### config.mk
export PLATFORM = ihp-sg13g2
export DESIGN_NAME = line_buf_ctrl
export DESIGN_NICKNAME = d
export VERILOG_FILES = /design/src/rtl/line_buf_pkg.sv /design/src/rtl/line_buf_ctrl_edge_det.sv /design/src/rtl/line_buf_ctrl.sv
export SDC_FILE = /design/constraint.sdc
export NUM_CORES = 1
export LEC_CHECK = 0
export ABC_AREA = 1
export BUFFER_PORTS_ARGS = -buffer_cell sg13g2_buf_4
export CAP_MARGIN = 20
export CORE_MARGIN = 22
export CORE_UTILIZATION = 48
export DETAILED_ROUTE_END_ITERATION = 16
export PLACE_DENSITY_LB_ADDON = 0.1
export REMOVE_ABC_BUFFERS = 1
export SLEW_MARGIN = 5
export SYNTH_ARGS = -nofsm -noshare
export SYNTH_HDL_FRONTEND = slang
export SYNTH_HIERARCHICAL = 1
export SYNTH_SLANG_ARGS = --single-unit
export TNS_END_PERCENT = 30
### constraint.sdc
create_clock -name clk -period 1 [get_ports clk]
set_input_delay 0.1 -clock clk [delete_from_list [all_inputs] [get_ports clk]]
set_output_delay 0.1 -clock clk [all_outputs]
set_load 0.05 [all_outputs]
### src/rtl/line_buf_pkg.sv
// Shared types and constants for the line-buffer controller.
package line_buf_pkg;

  localparam int ADDR_W = 11;

  typedef enum logic [1:0] {
    ST_IDLE   = 2'd0,
    ST_BLANK  = 2'd1,
    ST_ACTIVE = 2'd2
  } lbc_state_t;

  function automatic logic state_in_frame(input lbc_state_t st);
    return st != ST_IDLE;
  endfunction

endpackage

### src/rtl/line_buf_ctrl_edge_det.sv
// Registered rise/fall detector: compares the live input with its copy from
// the previous cycle. Synchronous active-low reset.
module edge_det (
  input  logic clk,
  input  logic rst,
  input  logic sig,
  output logic rise,
  output logic fall
);

  logic sig_p1;

  always_ff @(posedge clk) begin
    if (!rst) begin
      sig_p1 <= 1'b0;
    end else begin
      sig_p1 <= sig;
    end
  end

  assign rise = sig & ~sig_p1;
  assign fall = ~sig & sig_p1;

endmodule

### src/rtl/line_buf_ctrl.sv
// Line-memory write sequencer driven by dv/hs/vs video timing.
// Optional LBC_LEN_CHECK_EN: clamp address at the line width and flag bad line lengths.
module line_buf_ctrl
  import line_buf_pkg::*;
#(
  parameter int SCREENWIDTH = 1600,
  parameter int BUF_DEPTH   = 5,
  parameter int ROW_W       = 11
) (
  input  logic                 clk,
  input  logic                 rst,
  input  logic                 dv_i,
  input  logic                 hs_i,
  input  logic                 vs_i,
  output logic [ADDR_W-1:0]    addr_o,
  output logic                 en_o,
  output logic                 we_o,
  output logic [ADDR_W-1:0]    col_o,
  output logic [ROW_W-1:0]     row_o,
  output logic [BUF_DEPTH-1:0] row_valid_o,
  output logic                 frame_start_o,
  output logic                 line_end_o,
  output logic                 len_err_o
);

`ifdef LBC_LEN_CHECK_EN
  localparam int                PIX_W     = ADDR_W + 1;
  localparam logic [ADDR_W-1:0] LAST_ADDR = ADDR_W'(SCREENWIDTH - 1);
  localparam logic [PIX_W-1:0]  LINE_LEN  = PIX_W'(SCREENWIDTH);
  logic [PIX_W-1:0] pix_cnt;
`else
  localparam int LINE_LEN_UNUSED = SCREENWIDTH;
`endif

  lbc_state_t st;
  logic       in_frame;
  logic       dv_rise;
  logic       dv_fall;
  logic       vs_rise;
  logic       vs_fall_unused;
  logic       hs_unused;

  // Frame start is accepted at either hs_i level, so hs_i never gates sequencing.
  assign hs_unused = hs_i;

  function automatic logic [ROW_W-1:0] row_sat_inc(input logic [ROW_W-1:0] r);
    return (&r) ? r : r + 1'b1;
  endfunction

  edge_det u_dv_edge (
    .clk  (clk),
    .rst  (rst),
    .sig  (dv_i),
    .rise (dv_rise),
    .fall (dv_fall)
  );

  edge_det u_vs_edge (
    .clk  (clk),
    .rst  (rst),
    .sig  (vs_i),
    .rise (vs_rise),
    .fall (vs_fall_unused)
  );

  assign in_frame = state_in_frame(st);
  assign en_o     = in_frame && (dv_i || we_o);

  always_comb begin
    row_valid_o = '0;
    for (int k = 0; k < BUF_DEPTH; k++) begin
      row_valid_o[k] = in_frame && (int'(row_o) >= k);
    end
  end

  always_ff @(posedge clk) begin
    if (!rst) begin
      st            <= ST_IDLE;
      addr_o        <= '0;
      we_o          <= 1'b0;
      col_o         <= '0;
      row_o         <= '0;
      frame_start_o <= 1'b0;
      line_end_o    <= 1'b0;
`ifdef LBC_LEN_CHECK_EN
      pix_cnt       <= '0;
      len_err_o     <= 1'b0;
`endif
    end else begin
      frame_start_o <= vs_rise;
      line_end_o    <= in_frame && dv_fall;
      col_o         <= addr_o;

      // A new frame overrides a line ending in the same cycle.
      if (vs_rise) begin
        row_o <= '0;
      end else if (in_frame && dv_fall) begin
        row_o <= row_sat_inc(row_o);
      end

      if (vs_rise) begin
        st <= ST_BLANK;
      end else begin
        case (st)
          ST_BLANK:  if (dv_rise) st <= ST_ACTIVE;
          ST_ACTIVE: if (dv_fall) st <= ST_BLANK;
          default:   st <= st;
        endcase
      end

      if (!in_frame || !dv_i) begin
        addr_o <= '0;
        we_o   <= 1'b0;
`ifdef LBC_LEN_CHECK_EN
        pix_cnt <= '0;
`endif
      end else begin
`ifdef LBC_LEN_CHECK_EN
        addr_o  <= (addr_o == LAST_ADDR) ? addr_o : addr_o + 1'b1;
        we_o    <= (pix_cnt < LINE_LEN);
        pix_cnt <= (&pix_cnt) ? pix_cnt : pix_cnt + 1'b1;
`else
        addr_o  <= addr_o + 1'b1;
        we_o    <= 1'b1;
`endif
      end

`ifdef LBC_LEN_CHECK_EN
      if (vs_rise) begin
        len_err_o <= 1'b0;
      end else if (in_frame && dv_fall && (pix_cnt != LINE_LEN)) begin
        len_err_o <= 1'b1;
      end
`endif
    end
  end

`ifndef LBC_LEN_CHECK_EN
  assign len_err_o = 1'b0;
`endif

endmodule

-- After elaboration in Yosys (flattened, before gate mapping)
Index checks and enable logic that the tools add are counted.
- bitwise logic cells: 8
- equality and inequality tests: 6
- add/subtract/negate cells: 2
- order comparisons: 4
- mux-type cells: 5
- reduce and logical (&&, ||, !) cells: 19
- operators by type and width (cell ; number):
    $add A11 B1 Y11 const B ; 2
    $ge A11 B2 Y1 const B ; 2
    $ge A11 B1 Y1 const B ; 1
    $ge A11 B3 Y1 const B ; 1
    $reduce_and A11 Y1 ; 1
    $logic_and A1 B1 Y1 ; 6
    $ne A3 B3 Y1 const B ; 2
    $reduce_and A3 Y1 ; 2
    $not A1 Y1 ; 5
    $mux W2 ; 2
    $ne A2 B2 Y1 const B ; 2
    $pmux W2 S2 ; 1
    $reduce_bool A2 Y1 ; 2
    $reduce_or A2 Y1 ; 2
    $and A1 B1 Y1 ; 3
    $reduce_bool A3 Y1 ; 1
    $eq A2 B1 Y1 const B ; 1
    $eq A2 B2 Y1 const B ; 1
    $logic_not A1 Y1 ; 2
    $logic_or A1 B1 Y1 ; 2
    $mux W1 ; 2
    $reduce_and A2 Y1 ; 1
- word-level logic and storage cells: 54
- output and inout port bits: 43
- flip-flop bits (word level): 40
- input bits: 5

-- Longest topological paths before layout
Gate-level depths: netlist of the first run.
- word-level depth: 5
- mapped depth: 10

-- Modules after synthesis
The synthesis of the first run kept the hierarchy.
- modules (own cells, without submodules) (module ; instances ; area an instance (µm²) ; cells an instance):
    line_buf_ctrl ; 1 ; 3213.3 ; 211
    edge_det ; 2 ; 110.7 ; 8

-- Worst setup path after synthesis of the first run
No wires, ideal clock.
- kind: register to register
- from: reg row_o[1]
- to: reg row_o[2]
- path buffers: 1
- setup time: 121 ps
- data arrival time: 1127 ps
- clock period less this slack: 1248 ps
- slack: -248 ps
- cell stages (with the launch flop): 10
- required time: 879 ps
- cell sequence: dfrbpq_1 > nand2_2 > nor3_2 > nand3_1 > nor2_2 > nand3_1 > buf_4 > nand3_1 > nand2_1 > nor2_1
- cells in the longest elaborated chain, start to end: 3
- ends and longest elaborated chain (item ; line ; source):
    from (decl) ; line_buf_ctrl.sv:19 ; output logic [ROW_W-1:0] row_o,
    from (signal assigned) ; line_buf_ctrl.sv:98 ; row_o <= row_sat_inc(row_o);
    branches (longest 3 deep; another with $add A11 B1 Y11) ; - ;
Several ways; the timed one is not identified.
A chain may end at the register's enable or synchronous reset.

-- Worst setup path after layout of the first run
- from: reg row_o[5]
- to: out row_valid_o[1]
- cells in the longest elaborated chain, start to end: 2
- ends and longest elaborated chain (item ; line ; source):
    $ge A11 B1 Y1 ; line_buf_ctrl.sv:72 ; row_valid_o[k] = in_frame && (int'(row_o) >= k);
    $logic_and A1 B1 Y1 ; line_buf_ctrl.sv:72 ;
    to (decl) ; line_buf_ctrl.sv:20 ; output logic [BUF_DEPTH-1:0] row_valid_o,
Every way passes these cells.

==> results of run 1 <==
## layer usage
metal,global-route usage,vias to the layer above
Metal5,0,-
Metal4,0,0
Metal3,0.07609,11
Metal2,0.1561,655
Metal1,-,935
## area by class of cell
type	instances	area (um^2)	area share
clock buffers	9	130.6	0.02678
inverters	49	279.4	0.05727
multi-input cells	127	1194	0.2447
flip-flops and latches	40	1961	0.4020
tie cells	41	297.6	0.06099
repair buffers	88	1016	0.2083
## worst min-delay path by stage
stage                                        to  cells past startpoint
finish              u_vs_edge/sig_p1$_SDFF_PN0_                      3
global route        u_vs_edge/sig_p1$_SDFF_PN0_                      3
CTS                 u_vs_edge/sig_p1$_SDFF_PN0_                      3
detailed placement  u_vs_edge/sig_p1$_SDFF_PN0_                      3
global placement    u_vs_edge/sig_p1$_SDFF_PN0_                      3
floorplan           u_dv_edge/sig_p1$_SDFF_PN0_                      2
## flip-flops by register name, indices dropped and copies added, names as in the netlist
name	cells
u_dv_edge/sig_p1	1
col_o	11
st	2
addr_o	11
row_o	11
line_end_o	1
frame_start_o	1
we_o	1
u_vs_edge/sig_p1	1
## critical path: stages (launching register included)
cell	delay, ns
dfrbpq_1	0.18
buf_2	0.08
nor4_2	0.16
nand4_1	0.16
inv_2	0.10
a21oi_2	0.08
buf_8	0.10
## power breakdown
part / internal (uW) / switching, uW
combinational: 42.5 / 95.3
sequential: 2180 / 5.87
clock: 329 / 326
total: 2550 / 427
## metrics by stage
| step | cells | hold WS (ns) | setup slack [ns] | utilization | TNS (ns) |
|---|---|---|---|---|---|
| 3_3_place_gp | 338 | 0.2470 | -0.06298 | 0.6525 | -0.3856 |
| 6_report | 354 | 0.02194 | -0.1832 | 0.6984 | -1.844 |
| 5_1_grt | 354 | 0.001616 | -0.2760 | 0.6984 | -3.393 |
| 2_1_floorplan | 257 | 0.1750 | -0.3558 | - | -3.827 |
| 3_5_place_dp | 338 | 0.2475 | -0.08688 | 0.6525 | -0.6920 |
| 4_1_cts | 349 | 0.01266 | -0.1804 | 0.6860 | -1.372 |
## repair_timing
item,4_1_cts,5_1_grt
resized for setup,17,12
setup buffers,2,5
setup endpoints to repair,16,21
gates cloned,0,0
pin swaps,5,9
==> results.tsv, run 1 <==
stage	metric	value	unit
routing	drc	0	
clock_tree	cts_max_level	3	
die	taps	0	
layout	drive_gt1_frac	0.2881	
placement	io_buffer_count	45	
routing	route.antenna.remaining_nets	0	
layout	fin_nets	361	
synth	netlist_area	3417	um^2
layout	final_common_cell	buf_4	
sta	relSlewSlack	0.9127	
die	die_y	128.4	um
critical_path	crit_fanout	4	
sta	setup_viol	16	
worst_hold_path	hold_class	in2reg	
routing	via_per_inst	4.523	
routing	vias	1601	
critical_path	critPathArrivalTime	1.08	ns
routing	metal2_length	3689	um
die	dieArea	16480	um^2
routing	routedWlPerCell	17.52	um
critical_path	worstReg2RegEnd	row_o[2]$_SDFFE_PP0P_	
clock_tree	root_buffer	buf_4	
die	rows	22	
sta	fmax	845.2	MHz
grt	grt_max_degree	9	
sta	tightest_slew	0.2190	ns
layout	syn2layout_area_growth	42.80	%
clock_tree	cts_made_buffers	9	
grt	grt_pass1_vias	1670	
critical_path	rr_startpoint	row_o[5]$_SDFFE_PP0P_	
die	die_width	128.4	um
placement	place_congestion	0.4974	
clock_tree	cts_hold_buf	0	
routing	wl_metal4	83	um
routing	dr.pass1.iters	4	
critical_path	crit_end	row_valid_o[1]	
critical_path	critPathRequiredTime	0.90	ns
layout	design_area	4879	um^2
sta	hold_viol	0	
critical_path	r2r_setup_slack	-0.13	ns
sta	rsz0062_at_grt	true	
sta	drv_fanout	0	
critical_path	start_kind	register	
pwr	fin_total_pwr	2977	uW
synth	netlist_instances	225	
pwr	peakVddDrop	0.005474	V
clock_tree	clk_pin_slew	0.04	ns
sta	slew_viol_final	0	
grt	antenna_found_initial	0	
die	io_pins	48	
synth	yosysWarnings	5	
clock_tree	clock_latency	0.22	ns
sta	min_period	1.183	ns
layout	most-common-layout-cells	53 x buf_4, 42 x inv_1, 40 x tiehi	
clock_tree	cts_tree	done	
placement	place_area	4558	um^2
grt	grt-ovfl-total	0	
layout	fillers	353	
clock_tree	cts_sinks	40	
grt	grt_use_total	0.05538	
routing	drt_iter0_drc	92	
status	violations	setup timing	
critical_path	path_class	reg2out	
pwr	cellPowerDensity	610.2	nW/um^2
layout	antenna_cells	0	
sta	clock_skew	0.003597	ns
placement	hpwl	4961	um
die	core-area	6985	um^2
pwr	power_leakage	0.1584	uW
critical_path	worstRegToRegCells	10	
sta	worst_slack	-0.1832	ns
grt	grt_pass1_wl	9856	um
routing	wl_metal3	2429	um
routing	top_layer_used	Metal4	
routing	drt_wl_total	6203	um
synth	syn_area_per_cell	15.18	um^2
sta	fin_crit_sh	1.183	
run	drv_cap	0	
critical_path	critPathLaunch	row_o[5]$_SDFFE_PP0P_	
die	start_util	0.4891	
critical_path	worstSetupEndpointType	primary output	
clock_tree	clockBufferDepth	2	
status	status	finished, violations left	
worst_hold_path	hold_path.startpoint	vs_i	
Note: power is estimated with default switching activity, not from simulation.
==> run 2: changes to the inputs <==
Settings changed: CELL_PAD_IN_SITES_DETAIL_PLACEMENT set to 2, CELL_PAD_IN_SITES_GLOBAL_PLACEMENT set to 2, CORE_UTILIZATION 48 to 34.
Clock period 1 ns to 1.31 ns, I/O delays scaled along.
==> run 2 against run 1 <==
The run now ends clean. First-iteration DRC count fell by 12%. Register-to-register slack improved by 0.19 ns. Die area rose by 26%. Combinational power fell by 28%. Non-clock buffer count fell by 23. Clock power fell by 21%. Clock-buffer cell count did not move. Cell area fell by 5.8%.
==> results.tsv, run 2 (synthesized netlist as in run 1, its figures left out) <==
stage	metric	value	unit	change
critical_path	slowest_stage	dfrbpq_1		
sta	hold_viol	0		unchanged
placement	hpwl	5792	um	+17%
routing	route.antenna.remaining_nets	0		unchanged
routing	drt_wl_total	7256	um	+17%
critical_path	path_class	reg2reg		
routing	via_per_inst	4.556		+0.74%
sta	drv_fanout	0		unchanged
critical_path	worstSetupEndpointType	register		
grt	grt-ovfl-total	0		unchanged
clock_tree	cts_tree	done		
grt	grt_use_total	0.04805		-0.007329
worst_hold_path	hold_class	in2reg		
clock_tree	clock_latency	0.23	ns	about the same
routing	drt_iter0_drc	81		-12%
layout	final_common_cell	buf_4		
critical_path	crit_path_cell_trace	inv_1 -> nor3_2 -> nand3_1 -> nor2_2 -> nand3_1 -> buf_2 -> nand3_1 -> nand2_1 -> nor2_1		
sta	worst_slack	0.05996	ns	+0.2431 ns
critical_path	critPathArrivalTime	1.36	ns	+0.28 ns
layout	fin_nets	338		-6.4%
die	rows	26		+18%
routing	routedWlPerCell	21.92	um	+25%
die	die_y	144.2	um	+12%
pwr	fin_total_pwr	2282	uW	-23%
sta	rsz0062_at_grt	true		
grt	antenna_found_initial	0		unchanged
sta	setup_viol	0		-16
sta	min_period	1.250	ns	
die	core-area	9812	um^2	+40%
die	start_util	0.3482		-0.1409
pwr	cellPowerDensity	496.5	nW/um^2	-19%
sta	fmax	800.0	MHz	
placement	io_buffer_count	45		unchanged
grt	grt_pass1_wl	11150	um	+13%
die	die_width	144.2	um	+12%
pwr	peakVddDrop	0.005347	V	-2.3%
sta	finalSetupTns	0	ns	+1.844 ns
layout	antenna_cells	0		unchanged
clock_tree	cts_sinks	40		unchanged
critical_path	critPathRequiredTime	1.42	ns	+0.52 ns
die	taps	0		unchanged
layout	top_regs	addr_o (11), col_o (11), row_o (11)		
routing	drc	0		unchanged
placement	place_congestion	0.5071		+2.0%
pwr	power_leakage	0.3342	uW	+110%
die	dieArea	20810	um^2	+26%
sta	clock_skew	0.004024	ns	+0.0004268 ns
run	drv_cap	0		unchanged
sta	relSlewSlack	0.9155		+0.002862
critical_path	crit_top_cell	nand3_1		
critical_path	start_kind	register		
clock_tree	clockBufferDepth	2		unchanged
layout	drive_gt1_frac	0.2508		-0.03738
layout	syn2layout_area_growth	34.52	%	
sta	slew_viol_final	0		unchanged
routing	dr.pass1.iters	4		unchanged
placement	pre_cts_ws	0.09025	ns	+0.1771 ns
critical_path	crit_fanout	5		+1
grt	grt_pass1_vias	1703		+2.0%
clock_tree	clk_pin_slew	0.04	ns	about the same
clock_tree	cts_made_buffers	9		unchanged
clock_tree	root_buffer	buf_4		
die	io_pins	48		unchanged
status	status	complete, no violations		
sta	hold_ws	0.04920	ns	+0.02726 ns
grt	grt_max_degree	9		unchanged
sta	fin_crit_sh	0.9542		
critical_path	cpPeakStageDelay	0.22	ns	+0.04 ns
routing	vias	1508		-5.8%
layout	most-common-layout-cells	54 x buf_4, 42 x inv_1, 40 x dfrbpq_1, 40 x tiehi, 33 x nor2_1		
layout	utilization	0.4684		-0.2301
sta	tightest_slew	0.2118	ns	-0.007176 ns
clock_tree	cts_max_level	3		unchanged
## run 2: routing by layer
layer   part of all wire  vias up  wire length [um]  track usage
Metal5                 0        -                 0            0
Metal2              0.65      614              4683       0.1359
Metal1                 -      890                 -            -
Metal4            0.0012        0                 9            0
Metal3              0.35        4              2563      0.06538
## run 2: cell type report
| class | count | area, um^2 |
|---|---|---|
| tie | 41 | 297.6 |
| fill | 690 | 5216 |
| inverter | 49 | 279.4 |
| clock buffer | 9 | 130.6 |
| sequential | 40 | 1960 |
| timing repair buffer | 65 | 803.8 |
| multi-input combinational | 127 | 1125 |
## run 2: worst max-delay path: cells and delay by family, from the launching register on
| family | cells | cell delay [ns] |
|---|---|---|
| and+or+nand+nor | 7 | 0.71 |
| DFF | 1 | 0.22 |
| buffers and inverters | 2 | 0.20 |
## run 2: per-stage QoR
step | cell area (um^2) | cells
after global placement | 4414 | 319
after CTS | 4545 | 328
after floorplan | 3634 | 257
final | 4596 | 331
after global routing | 4596 | 331
after detailed placement | 4414 | 319
## run 2: final timing paths
check                           cells after the start                  start                           to  slack [ns]
worst max-delay path                                9  row_o[3]$_SDFFE_PP0P_        row_o[8]$_SDFFE_PP0P_        0.06
worst min-delay path                                3                   vs_i  u_vs_edge/sig_p1$_SDFF_PN0_        0.05
worst max register to register                      9  row_o[3]$_SDFFE_PP0P_        row_o[8]$_SDFFE_PP0P_        0.06
worst min register to register                      2   addr_o[3]$_SDFF_PP0_          col_o[3]$_SDFF_PN0_        0.29
## run 2: power by group
group	switching (uW)	internal (uW)	total [uW]
sequential	5.36	1660	1670
clock	263	252	515
combinational	71.1	29.1	100
total	339	1940	2280
## run 2: timing repair
action                     in CTS  in global routing
resized for setup               0                  5
hold buffers                    0                  0
setup endpoints to repair       0                 15
setup buffers                   0                  3
==> run 3: changes to the inputs <==
Settings changed: CELL_PAD_IN_SITES_DETAIL_PLACEMENT 2 to 0, CELL_PAD_IN_SITES_GLOBAL_PLACEMENT 2 to 1, CORE_UTILIZATION 34 to 41.
==> run 3 against run 2 <==
Critical endpoint is now row_valid_o[1]. Flip-flop and latch count did not move. Via count decreased by 3.4%. Critical path depth down 3.
==> results.tsv, run 3 (synthesized netlist as in run 1, its figures left out) <==
stage	metric	value	unit	change
critical_path	crit_fanout	4		-1
layout	drive_gt1_frac	0.2492		-0.001525
layout	most-common-layout-cells	55 x buf_4, 43 x inv_1, 40 x tiehi		
routing	drc	0		unchanged
critical_path	critPathArrivalTime	1.05	ns	-0.31 ns
pwr	peakVddDrop	0.004861	V	-9.1%
placement	pre_cts_ws	0.06101	ns	-0.02924 ns
clock_tree	cts_max_level	3		unchanged
die	rows	23		-12%
grt	grt-ovfl-total	0		unchanged
clock_tree	clk_pin_slew	0.04	ns	about the same
placement	place_area	4382	um^2	-0.74%
critical_path	worstSetupEndpointType	primary output		
die	core-area	7929	um^2	-19%
die	die_y	135.3	um	-6.2%
sta	fmax	843.8	MHz	+5.5%
clock_tree	cts_sinks	40		unchanged
layout	top_regs	addr_o (11), col_o (11), row_o (11)		
layout	design_area	4554	um^2	-0.91%
critical_path	path_class	reg2out		
run	drv_cap	0		unchanged
clock_tree	cts_made_buffers	9		unchanged
die	io_pins	48		unchanged
sta	hold_ws	0.05018	ns	+0.0009848 ns
die	dieArea	18300	um^2	-12%
sta	tightest_slew	0.2046	ns	-0.007162 ns
status	status	complete, no violations		
layout	fin_nets	332		-1.8%
sta	fin_crit_sh	0.9047		-0.04955
pwr	power_leakage	0.2283	uW	-32%
sta	rsz0062_at_grt	true		
layout	utilization	0.5744		+0.1060
critical_path	rr_startpoint	addr_o[0]$_SDFF_PP0_		
sta	setup_viol	0		unchanged
clock_tree	clock_latency	0.22	ns	about the same
grt	grt_max_degree	9		unchanged
routing	vias	1457		-3.4%
routing	via_per_inst	4.483		-1.6%
routing	route.antenna.remaining_nets	0		unchanged
placement	place_congestion	0.4925		-2.9%
sta	slew_viol_final	0		unchanged
placement	hpwl	4810	um	-17%
clock_tree	cts_hold_buf	0		unchanged
worst_hold_path	hold_path.startpoint	vs_i		
sta	relSlewSlack	0.9184		+0.002856
grt	grt_pass1_vias	1411		-17%
sta	hold_viol	0		unchanged
routing	routedWlPerCell	18.02	um	-18%
placement	io_buffer_count	45		unchanged
sta	clock_skew	0.003779	ns	-0.0002447 ns
routing	dr.pass1.iters	4		unchanged
sta	drv_fanout	0		unchanged
critical_path	critPathRequiredTime	1.18	ns	-0.24 ns
pwr	cellPowerDensity	498.9	nW/um^2	+0.49%
sta	worst_slack	0.1249	ns	+0.06492 ns
worst_hold_path	hold_class	in2reg		
grt	antenna_found_initial	0		unchanged
critical_path	critPathLaunch	row_o[4]$_SDFFE_PP0P_		
die	start_util	0.4309		+0.08270
clock_tree	root_buffer	buf_4		
routing	drt_iter0_drc	52		-36%
grt	grt_use_total	0.04723		-0.0008229
die	die_width	135.3	um	-6.2%
die	taps	0		unchanged
layout	final_common_cell	buf_4		
critical_path	start_kind	register		
layout	syn2layout_area_growth	33.30	%	
clock_tree	cts_tree	done		
routing	drt_wl_total	5857	um	-19%
sta	min_period	1.185	ns	-0.06492 ns
grt	grt_pass1_wl	9014	um	-19%
clock_tree	clockBufferDepth	2		unchanged
layout	antenna_cells	0		unchanged
sta	finalSetupTns	0	ns	unchanged
layout	fillers	475		-31%
run 3: changes by cell type in the layout (fill, tap and decap cells not counted):
cell      before  now
buf_1         17   13
buf_2          3    0
buf_4         54   55
dfrbpq_1      40   39
dfrbpq_2       0    1
inv_1         42   43
inv_2          7    6
run 3: layout make-up:
class | count | area [um^2] | area share
multi-input cells | 127 | 1125 | 0.2470
flip-flops and latches | 40 | 1961 | 0.4307
inverters | 49 | 277.6 | 0.06096
tie cells | 41 | 297.6 | 0.06534
repair buffers | 59 | 762.0 | 0.1673
clock buffers | 9 | 130.6 | 0.02869
run 3: worst max-delay path, cell delays in order (launching register included):
cell      delay [ns]
dfrbpq_1        0.19
buf_1           0.10
nor3_2          0.09
nand4_1         0.14
inv_1           0.10
a21oi_1         0.09
buf_4           0.12
run 3: metrics by stage:
step	total power, uW	cells
final	2272	325
after global routing	2350	325
after CTS	2300	324
after detailed placement	1783	315
after global placement	1782	315
after floorplan	1746	257
run 3: metal layers:
metal	vias up	wire length, um	global-route usage	share of wire
Metal5	-	0	0	0
Metal4	0	94	0	0.016
Metal3	16	2315	0.06559	0.40
Metal2	564	3446	0.1321	0.59
Metal1	877	-	-	-
run 3: worst paths after layout:
path         cells past startpoint  slack (ns)                     endpoint
max reg2reg                      7        0.13        addr_o[10]$_SDFF_PP0_
max                              6        0.12               row_valid_o[1]
min                              3        0.05  u_vs_edge/sig_p1$_SDFF_PN0_
min reg2reg                      2        0.29          col_o[3]$_SDFF_PN0_
run 3: timing repair:
item / CTS / global route
setup buffers: 0 / 1
gates resized for setup: 0 / 7
endpoints found under the hold margin: 0 / 0
setup endpoints to repair: 0 / 12
run 3: power by group:
group          internal [uW]  switching, uW  total [uW]
Clock                    251            258         509
Combinational           28.3           67.9        96.2
Sequential              1660           4.93        1670
